$ cat src/rtl/keypad_word_loader.sv
// Builds a 16-bit word from four synchronized hex key presses and writes it to the
// downstream register with a one-cycle WE. Optional inactivity timeout: KEYPAD_LOADER_TIMEOUT_EN.
module keypad_word_loader #(
    parameter int unsigned SYNC_STAGES    = 2,
    parameter int unsigned TIMEOUT_CYCLES = 50_000_000
) (
    input  logic        clk,
    input  logic        rst,
    input  logic        key_pressed,
    input  logic [3:0]  key_code,
    input  logic        clear,
    output logic [15:0] D,
    output logic        WE,
    output logic [2:0]  digit_cnt,
    output logic        entry_active
);

    localparam int unsigned DATA_W = 16;
    localparam int unsigned CNT_W  = 3;

    typedef enum logic [1:0] {
        ST_IDLE,
        ST_COLLECT,
        ST_COMMIT
    } state_e;

    // Illegal parameterisations stop elaboration.
    if (SYNC_STAGES < 2 || TIMEOUT_CYCLES < 2) begin : g_bad_params
        $error("keypad_word_loader: SYNC_STAGES and TIMEOUT_CYCLES must both be >= 2");
    end

    state_e              state_q, state_d;
    logic [DATA_W-1:0]   d_q, d_d;
    logic [CNT_W-1:0]    cnt_q, cnt_d;
    logic                we_q, we_d;
    logic [SYNC_STAGES-1:0] sync_q;
    logic                ks_d_q;
    logic                ks;
    logic                acc;
    logic                acc_ok;

`ifdef KEYPAD_LOADER_TIMEOUT_EN
    localparam int unsigned TMO_W = $clog2(TIMEOUT_CYCLES);
    logic [TMO_W-1:0]    tmo_q, tmo_d;
`endif

    assign ks     = sync_q[SYNC_STAGES-1];
    assign acc    = ks & ~ks_d_q;
    assign acc_ok = acc & ~clear;

    // Key strobe synchronizer and rising-edge history flop.
    always_ff @(posedge clk or posedge rst) begin
        if (rst) begin
            sync_q <= '0;
            ks_d_q <= 1'b0;
        end else begin
            sync_q <= {sync_q[SYNC_STAGES-2:0], key_pressed};
            ks_d_q <= ks;
        end
    end

    always_ff @(posedge clk or posedge rst) begin
        if (rst) begin
            state_q <= ST_IDLE;
            d_q     <= '0;
            cnt_q   <= '0;
            we_q    <= 1'b0;
        end else begin
            state_q <= state_d;
            d_q     <= d_d;
            cnt_q   <= cnt_d;
            we_q    <= we_d;
        end
    end

`ifdef KEYPAD_LOADER_TIMEOUT_EN
    always_ff @(posedge clk or posedge rst) begin
        if (rst) begin
            tmo_q <= '0;
        end else begin
            tmo_q <= tmo_d;
        end
    end
`endif

    always_comb begin
        state_d = state_q;
        d_d     = d_q;
        cnt_d   = cnt_q;
        we_d    = 1'b0;
`ifdef KEYPAD_LOADER_TIMEOUT_EN
        tmo_d   = '0;
`endif

        if (acc_ok) begin
            d_d = {d_q[DATA_W-5:0], key_code};
        end

        unique case (state_q)
            ST_IDLE: begin
                if (acc_ok) begin
                    state_d = ST_COLLECT;
                    cnt_d   = CNT_W'(1);
                end
            end
            ST_COLLECT: begin
                if (acc_ok) begin
                    cnt_d = cnt_q + CNT_W'(1);
                    if (cnt_q == CNT_W'(3)) begin
                        state_d = ST_COMMIT;
                        we_d    = 1'b1;
                    end
`ifdef KEYPAD_LOADER_TIMEOUT_EN
                end else if (tmo_q == TMO_W'(TIMEOUT_CYCLES - 2)) begin
                    // Counter would reach TIMEOUT_CYCLES-1: abandon the partial word.
                    state_d = ST_IDLE;
                    cnt_d   = '0;
                end else begin
                    tmo_d = tmo_q + TMO_W'(1);
`endif
                end
            end
            ST_COMMIT: begin
                if (acc_ok) begin
                    state_d = ST_COLLECT;
                    cnt_d   = CNT_W'(1);
                end else begin
                    state_d = ST_IDLE;
                    cnt_d   = '0;
                end
            end
            default: begin
                state_d = ST_IDLE;
                cnt_d   = '0;
            end
        endcase

        // Abort wins over any simultaneous accept; D stays as it was.
        if (clear) begin
            state_d = ST_IDLE;
            cnt_d   = '0;
            we_d    = 1'b0;
`ifdef KEYPAD_LOADER_TIMEOUT_EN
            tmo_d   = '0;
`endif
        end
    end

    assign D            = d_q;
    assign WE           = we_q;
    assign digit_cnt    = cnt_q;
    assign entry_active = (cnt_q != '0);

endmodule

$ cat config.mk
export PLATFORM = ihp-sg13g2
export DESIGN_NAME = keypad_word_loader
export DESIGN_NICKNAME = d
export VERILOG_FILES = /design/src/rtl/keypad_word_loader.sv
export SDC_FILE = /design/constraint.sdc
export NUM_CORES = 1
export LEC_CHECK = 0
export ABC_AREA = 1
export BUFFER_PORTS_ARGS = -buffer_cell sg13g2_buf_4
export CAP_MARGIN = 20
export CORE_MARGIN = 25
export CORE_UTILIZATION = 45
export DETAILED_ROUTE_END_ITERATION = 7
export PLACE_DENSITY = 0.71
export SLEW_MARGIN = 0
export SYNTH_ARGS = -nofsm -noshare
export SYNTH_HDL_FRONTEND = slang
export SYNTH_SLANG_ARGS = --single-unit
$ cat constraint.sdc
create_clock -name clk -period 1.7 [get_ports clk]
set_input_delay 0.085 -clock clk [delete_from_list [all_inputs] [get_ports clk]]
set_output_delay 0.085 -clock clk [all_outputs]
set_load 0.02 [all_outputs]
# [Word-level counts from Yosys, hierarchy flattened]
# Cells that the tools add are included.
[word_totals] ff_bits=25 latch_bits=0 ramBits=0 mem_bits_ro=0 input_bits=8 out_inout_bits=21 wordCells=36 n_memories=0
[classes] add_sub_neg=1 n_mul=0 n_div=0 order_cmp=0 n_eq_ne=6 shift=0 muxes=15 bitwise=4 n_reduce_logical=4
[op_table] cell="$mux W3" n=3
[op_table] cell="$ne A3 B3 Y1 const B" n=3
[op_table] cell="$pmux W3 S3" n=1
[op_table] cell="$mux W2" n=4
[op_table] cell="$mux W1" n=6
[op_table] cell="$pmux W2 S3" n=1
[op_table] cell="$add A3 B1 Y3 const B" n=1
[op_table] cell="$eq A3 B2 Y1 const B" n=1
[op_table] cell="$reduce_and A3 Y1" n=1
[op_table] cell="$reduce_bool A3 Y1" n=1
[op_table] cell="$and A1 B1 Y1" n=2
[op_table] cell="$eq A2 B1 Y1 const B" n=1
[op_table] cell="$eq A2 B2 Y1 const B" n=1
[op_table] cell="$logic_not A2 Y1" n=1
[op_table] cell="$not A1 Y1" n=2
[op_table] cell="$reduce_and A2 Y1" n=1

# [Logic depth before layout (Yosys ltp)]
# Gate-level depths: netlist (run 1).
[depth] ltp_word=6 mapped_depth=7 mapped_depth_nobuf=7

# [Worst setup path before layout (run 1)]
# Ideal clock, no wire load.
[synth_timing] path_kind="flip-flop to flip-flop" start="register sync_q[1]" end="register d_q[12], in the netlist D[12]" setup_ns=0.119 t_arrival_ns=0.647 required_ns=1.581 setup_slack_ns=0.934 stages_incl_launch_ff=6 n_path_buf=1 synth_period_minus_slack_ns=0.766 cell_sequence="dfrbpq_1 inv_2 nor2_2 nand2_2 buf_4 mux2_1"
[synth_via] elab_chain_cells=2
[synth_rtl] item="start, declared" line="36" text="logic [SYNC_STAGES-1:0] sync_q;"
[synth_rtl] item="start signal, assigned" line="57" text="sync_q <= {sync_q[SYNC_STAGES-2:0], key_pressed};"
[synth_rtl] item="$and A1 B1 Y1" line="48" text="assign acc = ks & ~ks_d_q;"
[synth_rtl] item="$and A1 B1 Y1" line="49" text="assign acc_ok = acc & ~clear;"
[synth_rtl] item="end signal, assigned" line="65" text="d_q <= '0;"
[synth_rtl] item="end signal, assigned" line="70" text="d_q <= d_d;"
[synth_rtl] item="end, declared" line="33" text="logic [DATA_W-1:0] d_q, d_d;"
# No other way between the ends.
# A chain may end at the register's enable or synchronous reset.

# [Worst setup path in the final report (run 1)]
[layout_timing] start="register sync_q[1]" end="register d_q[15], in the netlist D[15]"
# The elaborated chain is that of the path after synthesis.

==> flow_summary.json, run 1 <==
{
  "status": "finished, final reports clean",
  "initial_core_util_pct": 48.30,
  "switching_share_pct": 21.28,
  "cts.htree.levels": 2,
  "cpPeakStageDelay_ns": 0.20,
  "area_growth_pct": 27.25,
  "critical_path_class": "flop to flop",
  "hp-class": "input pin to flop",
  "synth.area.mux_share_pct": 7.843,
  "top_layer": "Metal4",
  "num_tap_cells": 0,
  "clock_sinks": 25,
  "grt-ovfl-total": 0,
  "ir_worst_vdd_v": 0.007448,
  "synth_xor_area_share_pct": 0.7843,
  "routedWlPerCell_um": 22.34,
  "avgSynthCellArea_um2": 19.90,
  "relSlewSlack_pct": 91.13,
  "p_seq_share_pct": 66.4,
  "cp-start-kind": "flop",
  "drt_iter0_drc": 27,
  "cts_root_buf": "buf_2",
  "grt_pass1_vias": 720,
  "crit_fanout": 7,
  "maxCapViolCount": 0,
  "drive_gt1_share_pct": 27.61,
  "slowest_stage": "dfrbpq_1",
  "post-route-drc-count": 0,
  "final_antenna_net_count": 0,
  "wl_metal4_um": 23,
  "setup_violations": 0,
  "p_leak_uw": 0.1087,
  "grt_pass1_wl_um": 4737,
  "layout.nets": 141,
  "dieWidth_um": 114.1,
  "antenna_found_initial": 0,
  "worst_pin_slew_ns": 0.2225,
  "fmax_mhz": 1131,
  "synth_comb_area_leader": "simple AND/OR/NAND/NOR gates",
  "wl_metal3_um": 1323,
  "wl_metal2_um": 1648,
  "tritoncts": "done",
  "die_area_um2": 13030,
  "seq_area_frac_synth_pct": 66.18,
  "synthTopCellsByArea": "dfrbpq_1 (66%), mux2_1 (7.8%), nand2_1 (5.1%)",
  "cp-end-kind": "flop",
  "synth_cell_types": 16,
  "num_io_pins": 29,
  "ys_ff_latch": 25,
  "dr.pass1.iters": 6,
  "worst_slack_ns": 0.8158,
  "drv_fanout": 0,
  "fin_crit_sh_pct": 52.01,
  "timing.setup.tns_ns": 0,
  "clk_pin_slew_ns": 0.07,
  "critPathArrivalTime_ns": 0.97,
  "crit_chain": "inv_2 -> nor2_2 -> nand2_2 -> buf_1 -> mux2_1",
  "syn_area_um2": 1851,
  "synth_top_cell_by_area": "dfrbpq_1",
  "holdWs_ns": 0.05539,
  "num_vias": 691,
  "yosysTopAreaCellShare_pct": 66.18,
  "clockPowerShare_pct": 12.0,
  "p_total_uw": 1497,
  "synth_warnings": 1,
  "crit_required_ns": 1.79,
  "finalMaxSlewViolations": 0,
  "grt_usage_pct": 3.521,
  "synth_fp_nets": 101,
  "dpl_cell_area_um2": 2277,
  "synth_compound_area_share_pct": 6.863,
  "power_density_nw_per_um2": 635.7,
  "insertion_delay_ns": 0.20,
  "grt_max_degree": 9,
  "power_switching_uw": 318.6,
  "design_area_um2": 2355,
  "numPortBuffers": 28,
  "numCtsBuffers": 5,
  "p_int_uw": 1178,
  "antennaDiodeCount": 0,
  "synth_cells": 93,
  "die_y_um": 114.1,
  "rows": 16,
  "min_period_ns": 0.8842,
  "gp_congestion": 0.5161,
  "power_frac_comb_pct": 21.6,
  "core_area_um2": 3832,
  "finalHoldViolCount": 0,
  "dpl_worst_slack_ns": 0.8313,
  "skew_ns": 0.003147,
  "rsz0062_at_grt": "false",
  "yosys.area_share.simple_pct": 13.14,
  "clockBufferDepth": 2,
  "hpwl_um": 2511,
  "wirelength_um": 2994,
  "viasPerCell": 5.157
}
[cell usage after synthesis (all sizes together)]
master / number
nor2: 12
a21oi: 8
o21ai: 6
nor3: 1
xnor2: 1
buf: 2
nand2: 14
mux2: 8
dfrbpq: 25
nand3: 2
nand3b: 1
inv: 13
[layout by cell type (no fill, tap or decap), types with 2 or more instances in the layout]
cell,n
o21ai_1,6
buf_4,28
buf_1,6
a21oi_1,8
nor2_1,11
buf_2,5
dfrbpq_1,25
nand3_1,2
inv_1,15
nand2_1,13
mux2_1,8
[area by class of cell]
type | instances | area, µm²
sequential | 25 | 1225
multi-input combinational | 53 | 529.8
inverter | 13 | 72.58
clock buffer | 5 | 45.36
timing repair buffer | 35 | 466.3
clock inverter | 3 | 16.33
fill | 194 | 1477
[layer usage]
layer / up-vias / global-route usage [%]
Metal2: 287 / 9.115
Metal5: - / 0
Metal1: 397 / -
Metal3: 7 / 5.399
Metal4: 0 / 0
[power groups by stage]
stage	registers (µW)	logic (µW)	clock network, µW
2_1_floorplan	1060	94.2	0
3_3_place_gp	1010	327	0
3_5_place_dp	1010	334	0
4_1_cts	997	336	185
5_1_grt	1010	354	205
6_report	995	323	179
[logic make-up after synthesis]
logic type	Yosys count
simple gates	30
flops	25
buf+inv	15
compound gates	14
mux	8
xor+xnor	1
[critical path, delay by kind of cell, from the launching register on]
family	cells	cell delay, ns
AND/OR/NAND/NOR	2	0.20
flip-flops	1	0.20
buffers and inverters	2	0.21
multiplexers	1	0.17
[path summary, 6_finish.rpt]
kind,startpoint,to,slack [ns],cells past startpoint
min in group asynchronous,rst,state_q[1],0.22,2
max in group asynchronous,rst,D[6],1.19,3
setup / recovery,sync_q[1],D[15],0.82,5
hold / removal,key_code[2],D[2],0.06,3
setup reg to reg,sync_q[1],D[15],0.82,5
hold reg to reg,sync_q[0],sync_q[1],0.21,0
[per-stage QoR]
| step | cells | util [%] |
|---|---|---|
| detailed placement | 125 | 59.42 |
| CTS | 134 | 61.46 |
| finish | 134 | 61.46 |
| global placement | 125 | 59.42 |
| floorplan | 93 | - |
| global route | 134 | 61.46 |
[sequential cells by signal, indices dropped and copies added, names as in the netlist]
name / count
digit_cnt: 3
state_q: 2
WE: 1
ks_d_q: 1
sync_q: 2
D: 16
[repair_timing]
item | CTS | global route
resized for setup | 0 | 0
hold buffers | 1 | 0
setup buffers | 0 | 0
endpoints found under the hold margin | 1 | 0
Note: power is estimated with default switching activity, not from simulation.
==> run 2: changes to the inputs <==
--- a/config.mk
+++ b/config.mk
@@ -5,13 +5,13 @@
 export SDC_FILE = /design/constraint.sdc
 export NUM_CORES = 1
 export LEC_CHECK = 0
-export ABC_AREA = 1
+export ABC_AREA = 0
 export BUFFER_PORTS_ARGS = -buffer_cell sg13g2_buf_4
 export CAP_MARGIN = 20
 export CORE_MARGIN = 25
 export CORE_UTILIZATION = 45
 export DETAILED_ROUTE_END_ITERATION = 7
-export PLACE_DENSITY = 0.71
+export PLACE_DENSITY = 0.72
 export SLEW_MARGIN = 0
 export SYNTH_ARGS = -nofsm -noshare
 export SYNTH_HDL_FRONTEND = slang
==> constraint.sdc (replaced) <==
create_clock -name clk -period 0.9 [get_ports clk]
set_input_delay 0.045 -clock clk [delete_from_list [all_inputs] [get_ports clk]]
set_output_delay 0.045 -clock clk [all_outputs]
set_load 0.02 [all_outputs]
==> flow_summary.json, run 2 <==
{
  "status": "finished, final reports clean",
  "numCtsBuffers": 5,
  "num_io_pins": 29,
  "drv_fanout": 0,
  "cp-start-kind": "flop",
  "worst_pin_slew_ns": 0.2220,
  "synth_cell_types": 21,
  "cp-end-kind": "flop",
  "synth_flop_cell": "dfrbpq_1",
  "fillers": 182,
  "viasPerCell": 5.548,
  "routedWlPerCell_um": 27.07,
  "synthTopCellsByArea": "dfrbpq_1 (68%), mux2_1 (10%), mux2_2 (6.7%)",
  "insertion_delay_ns": 0.21,
  "syn_area_um2": 1800,
  "final_antenna_net_count": 0,
  "finalMaxSlewViolations": 0,
  "dieWidth_um": 113.2,
  "area_growth_pct": 33.57,
  "ys_ff_latch": 25,
  "worst_slack_ns": 0.04983,
  "numPortBuffers": 28,
  "post-route-drc-count": 0,
  "cpPeakStageDelay_ns": 0.20,
  "synth_cells": 69,
  "synth_fp_nets": 77,
  "synth.area.mux_share_pct": 16.73,
  "maxCapViolCount": 0,
  "yosysTopAreaCellShare_pct": 68.05,
  "clock_sinks": 25,
  "synth_compound_area_share_pct": 3.627,
  "synth_comb_area_leader": "multiplexers",
  "rows": 16,
  "synth_common_cells": "dfrbpq_1 (25), mux2_1 (10), mux2_2 (6)",
  "num_tap_cells": 0,
  "drt_iter0_drc": 19,
  "skew_ns": 0.01054,
  "p_total_uw": 3007,
  "relSlewSlack_pct": 91.15,
  "synth_warnings": 1,
  "hpwl_um": 2492,
  "wirelength_um": 3113,
  "setup_violations": 0,
  "cts.htree.levels": 2,
  "multi_input_area_um2": 529.8,
  "seq_area_frac_synth_pct": 68.05,
  "rr_startpoint": "ks_d_q",
  "core_area_um2": 3774,
  "critPathArrivalTime_ns": 0.94,
  "register_area_um2": 1227,
  "layout.nets": 122,
  "grt_usage_pct": 3.754,
  "post-place-cells": 102,
  "holdPathEnd": "D[1]",
  "clockBufferDepth": 2,
  "antennaDiodeCount": 0,
  "postCtsSetupBuffers": 0,
  "p_leak_uw": 0.1048,
  "fmax_mhz": 1176,
  "hp-class": "input pin to flop",
  "die_area_um2": 12820,
  "critical_path_class": "flop to flop",
  "slowest_stage": "dfrbpq_1",
  "yosysMostFrequentCell": "dfrbpq_1",
  "regToRegSetupSlack_ns": 0.05,
  "crit_required_ns": 0.99,
  "antenna_found_initial": 0,
  "largest_reg_flops": 16,
  "hold_depth": 2,
  "r2r-end": "D[9]",
  "drive_gt1_share_pct": 38.26,
  "synth_top_cell_by_area": "dfrbpq_1",
  "finalHoldViolCount": 0,
  "synth_xor_area_share_pct": 0,
  "crit_chain": "nand2b_2 -> nor2_2 -> buf_8 -> mux2_2",
  "rsz0062_at_grt": "false",
  "cts_root_buf": "buf_2",
  "crit_fanout": 8,
  "grt_pass1_vias": 699,
  "min_period_ns": 0.8502,
  "ir_worst_vdd_v": 0.005961,
  "grt_max_degree": 9,
  "hold_path_startpoint": "key_code[1]",
  "die_y_um": 113.2,
  "timing.setup.tns_ns": 0,
  "dpl_worst_slack_ns": 0.06090,
  "avgSynthCellArea_um2": 26.09,
  "grt-ovfl-total": 0,
  "num_vias": 638,
  "yosys.area_share.simple_pct": 9.073,
  "final_common_cell": "buf_4",
  "stdcell_count": 115,
  "r2r_cells": 4,
  "clk_pin_slew_ns": 0.07,
  "tritoncts": "done",
  "layout_common_cells": "buf_4 (28), dfrbpq_1 (24), mux2_1 (10)",
  "initial_core_util_pct": 47.69,
  "gp_congestion": 0.4968,
  "dr.pass1.iters": 2,
  "grt_pass1_wl_um": 4953,
  "fin_crit_sh_pct": 94.46,
  "power_density_nw_per_um2": 1251
}
-- run 2: changes by cell type after synthesis, sizes merged, moves of 2 or more --
cell | before | now
nand2b | 0 | 2
inv | 13 | 4
o21ai | 6 | 3
nor2b | 0 | 2
nand2 | 14 | 2
nand3 | 2 | 0
nor2 | 12 | 3
a21oi | 8 | 3
mux2 | 8 | 16
-- run 2: cells by family after synthesis --
family | count (synthesis)
flip-flops | 25
multiplexers | 16
buffers and inverters | 5
AO/OA/AOI/OAI | 7
AND/OR/NAND/NOR | 16
-- run 2: worst max-delay path, delay by kind of cell, from the launching register on --
family | cells | cell delay [ns]
buf+inv | 1 | 0.12
flops | 1 | 0.20
mux | 1 | 0.17
simple gates | 2 | 0.25
-- run 2: routing by layer --
| metal | track usage (%) | wire [µm] | up-vias |
|---|---|---|---|
| Metal2 | 10.19 | 1837 | 289 |
| Metal1 | - | - | 349 |
| Metal5 | 0 | 0 | - |
| Metal4 | 0 | 0 | 0 |
| Metal3 | 5.414 | 1276 | 0 |
-- run 2: metrics by stage --
stage / hold slack [ns] / cell area, µm² / util [%]
final: 0.03215 / 2404 / 63.70
after floorplan: 0.07723 / 1800 / -
after global placement: 0.1373 / 2259 / 59.86
after detailed placement: 0.1375 / 2259 / 59.86
after global routing: 0.008442 / 2404 / 63.70
after CTS: 0.01511 / 2353 / 62.36
-- run 2: final cells by class --
| class | count | area share [%] |
|---|---|---|
| inverter | 4 | 0.9057 |
| timing repair buffer | 39 | 23.47 |
| sequential | 25 | 51.02 |
| multi-input combinational | 39 | 22.04 |
| clock buffer | 5 | 1.887 |
| clock inverter | 3 | 0.6792 |
-- run 2: worst max path at each step --
stage           start  depth (start not counted)  endpoint
2_1_floorplan  ks_d_q                          4      D[4]
3_3_place_gp   ks_d_q                          4      D[8]
3_5_place_dp   ks_d_q                          4      D[9]
4_1_cts        ks_d_q                          4      D[9]
5_1_grt        ks_d_q                          4      D[8]
6_report       ks_d_q                          4      D[9]
-- run 2: timing repair --
action                                  4_1_cts  5_1_grt
hold endpoints to repair                      2        3
gates resized for setup                       0        1
endpoints found under the setup margin        0        1
hold buffers                                  2        3
-- run 2: where the power goes --
part / switching [µW] / internal (µW)
sequential: 124 / 1830
clock: 231 / 122
combinational: 278 / 420
==> run 3: changes to the inputs <==
--- a/config.mk
+++ b/config.mk
@@ -11,7 +11,7 @@
 export CORE_MARGIN = 25
 export CORE_UTILIZATION = 45
 export DETAILED_ROUTE_END_ITERATION = 7
-export PLACE_DENSITY = 0.72
+export PLACE_DENSITY = 0.8
 export SLEW_MARGIN = 0
 export SYNTH_ARGS = -nofsm -noshare
 export SYNTH_HDL_FRONTEND = slang
==> flow_summary.json, run 3 (synthesis results as in run 2) <==
{
  "status": "finished, final reports clean",
  "layout_common_cells": "buf_4 (29), dfrbpq_1 (25), mux2_1 (10)",
  "finalMaxSlewViolations": 0,
  "hpwl_um": 2468,
  "cts_hold_buf": 2,
  "cts_resized": 0,
  "cts.htree.levels": 2,
  "rsz0062_at_grt": "false",
  "num_io_pins": 29,
  "cp-end-kind": "flop",
  "clk_pin_slew_ns": 0.07,
  "fin_crit_sh_pct": 92.96,
  "cp-start-kind": "flop",
  "hp-class": "input pin to flop",
  "min_period_ns": 0.8367,
  "cts_root_buf": "buf_2",
  "p_leak_uw": 0.1055,
  "finalHoldViolCount": 0,
  "num_vias": 637,
  "slowest_stage": "dfrbpq_1",
  "rows": 16,
  "fmax_mhz": 1195,
  "rr_startpoint": "ks_d_q",
  "drive_gt1_share_pct": 38.39,
  "wirelength_um": 3151,
  "register_area_um2": 1225,
  "relSlewSlack_pct": 91.38,
  "num_tap_cells": 0,
  "grt_max_degree": 9,
  "layout.nets": 119,
  "skew_ns": 0.007168,
  "multi_input_area_um2": 529.8,
  "clock_sinks": 25,
  "postCtsSetupBuffers": 0,
  "antennaDiodeCount": 0,
  "fillers": 189,
  "holdWs_ns": 0.03099,
  "worst_pin_slew_ns": 0.2161,
  "grt_pass1_vias": 696,
  "die_area_um2": 12820,
  "crit_start": "ks_d_q",
  "core_area_um2": 3774,
  "antenna_found_initial": 0,
  "numCtsBuffers": 5,
  "initial_core_util_pct": 47.69,
  "insertion_delay_ns": 0.20,
  "timing.setup.tns_ns": 0,
  "crit_required_ns": 0.98,
  "tritoncts": "done",
  "grt_pass1_wl_um": 4975,
  "clockBufferDepth": 2,
  "grt-ovfl-total": 0,
  "crit_chain": "nand2b_2 -> nor2_2 -> buf_4 -> mux2_2",
  "post-route-drc-count": 0,
  "setup_violations": 0,
  "critical_path_class": "flop to flop",
  "viasPerCell": 5.688,
  "gp_congestion": 0.5229,
  "dieWidth_um": 113.2,
  "largest_reg_flops": 16,
  "drv_fanout": 0,
  "maxCapViolCount": 0,
  "crit_fanout": 8,
  "final_antenna_net_count": 0,
  "critPathArrivalTime_ns": 0.92,
  "dr.pass1.iters": 4,
  "drt_iter0_drc": 30,
  "numPortBuffers": 28,
  "ir_worst_vdd_v": 0.007344,
  "area_growth_pct": 30.24,
  "die_y_um": 113.2,
  "final_common_cell": "buf_4",
  "routedWlPerCell_um": 28.13,
  "hold_path_startpoint": "key_code[1]",
  "grt_usage_pct": 3.689,
  "cpPeakStageDelay_ns": 0.19,
  "power_density_nw_per_um2": 1278
}
## run 3: cell types whose count changed in the layout (fill, tap and decap cells not counted)
cell | previous run | this run
dlygate4sd3_1 | 5 | 2
buf_4 | 28 | 29
buf_8 | 2 | 1
dfrbpq_1 | 24 | 25
dfrbpq_2 | 1 | 0
## run 3: area by class of cell
class / instances / share of cell area, %
clock inverter: 3 / 0.6966
sequential: 25 / 52.24
inverter: 4 / 0.9288
clock buffer: 5 / 1.935
multi-input combinational: 39 / 22.60
timing repair buffer: 36 / 21.59
## run 3: final timing paths
path,end,slack (ns),depth (start not counted)
setup reg to reg,D[11],0.06,4
min in group asynchronous,sync_q[0],0.14,2
setup / recovery,D[11],0.06,4
max in group asynchronous,D[6],0.47,3
hold / removal,D[1],0.03,2
hold reg to reg,sync_q[1],0.21,0
## run 3: where the power goes
group	switching [µW]	internal, µW
Sequential	125	1830
Clock	218	122
Combinational	286	412
Total	629	2370
## run 3: worst max-delay path: cells and delay by family (launching register included)
family	cells	cell delay, ns
buf+inv	1	0.15
flops	1	0.19
mux	1	0.19
simple gates	2	0.19
## run 3: through the flow
step                      instances  total power [µW]  worst slack (ns)  area [µm²]  utilization [%]
after detailed placement        102              2695           0.07966        2250            59.62
after global placement          102              2673            0.1027        2250            59.62
after floorplan                  69              2284           0.02873        1800                -
after CTS                       112              3033           0.05449        2344            62.12
after global routing            112              3118          0.006895        2344            62.12
final                           112              2995           0.06333        2344            62.12
## run 3: metal layers
layer	part of all wire (%)	up-vias	routed length, µm	global-route usage (%)
Metal1	-	345	-	-
Metal2	55	290	1726	9.287
Metal3	45	2	1414	5.872
Metal4	0.32	0	10	0
Metal5	0	-	0	0
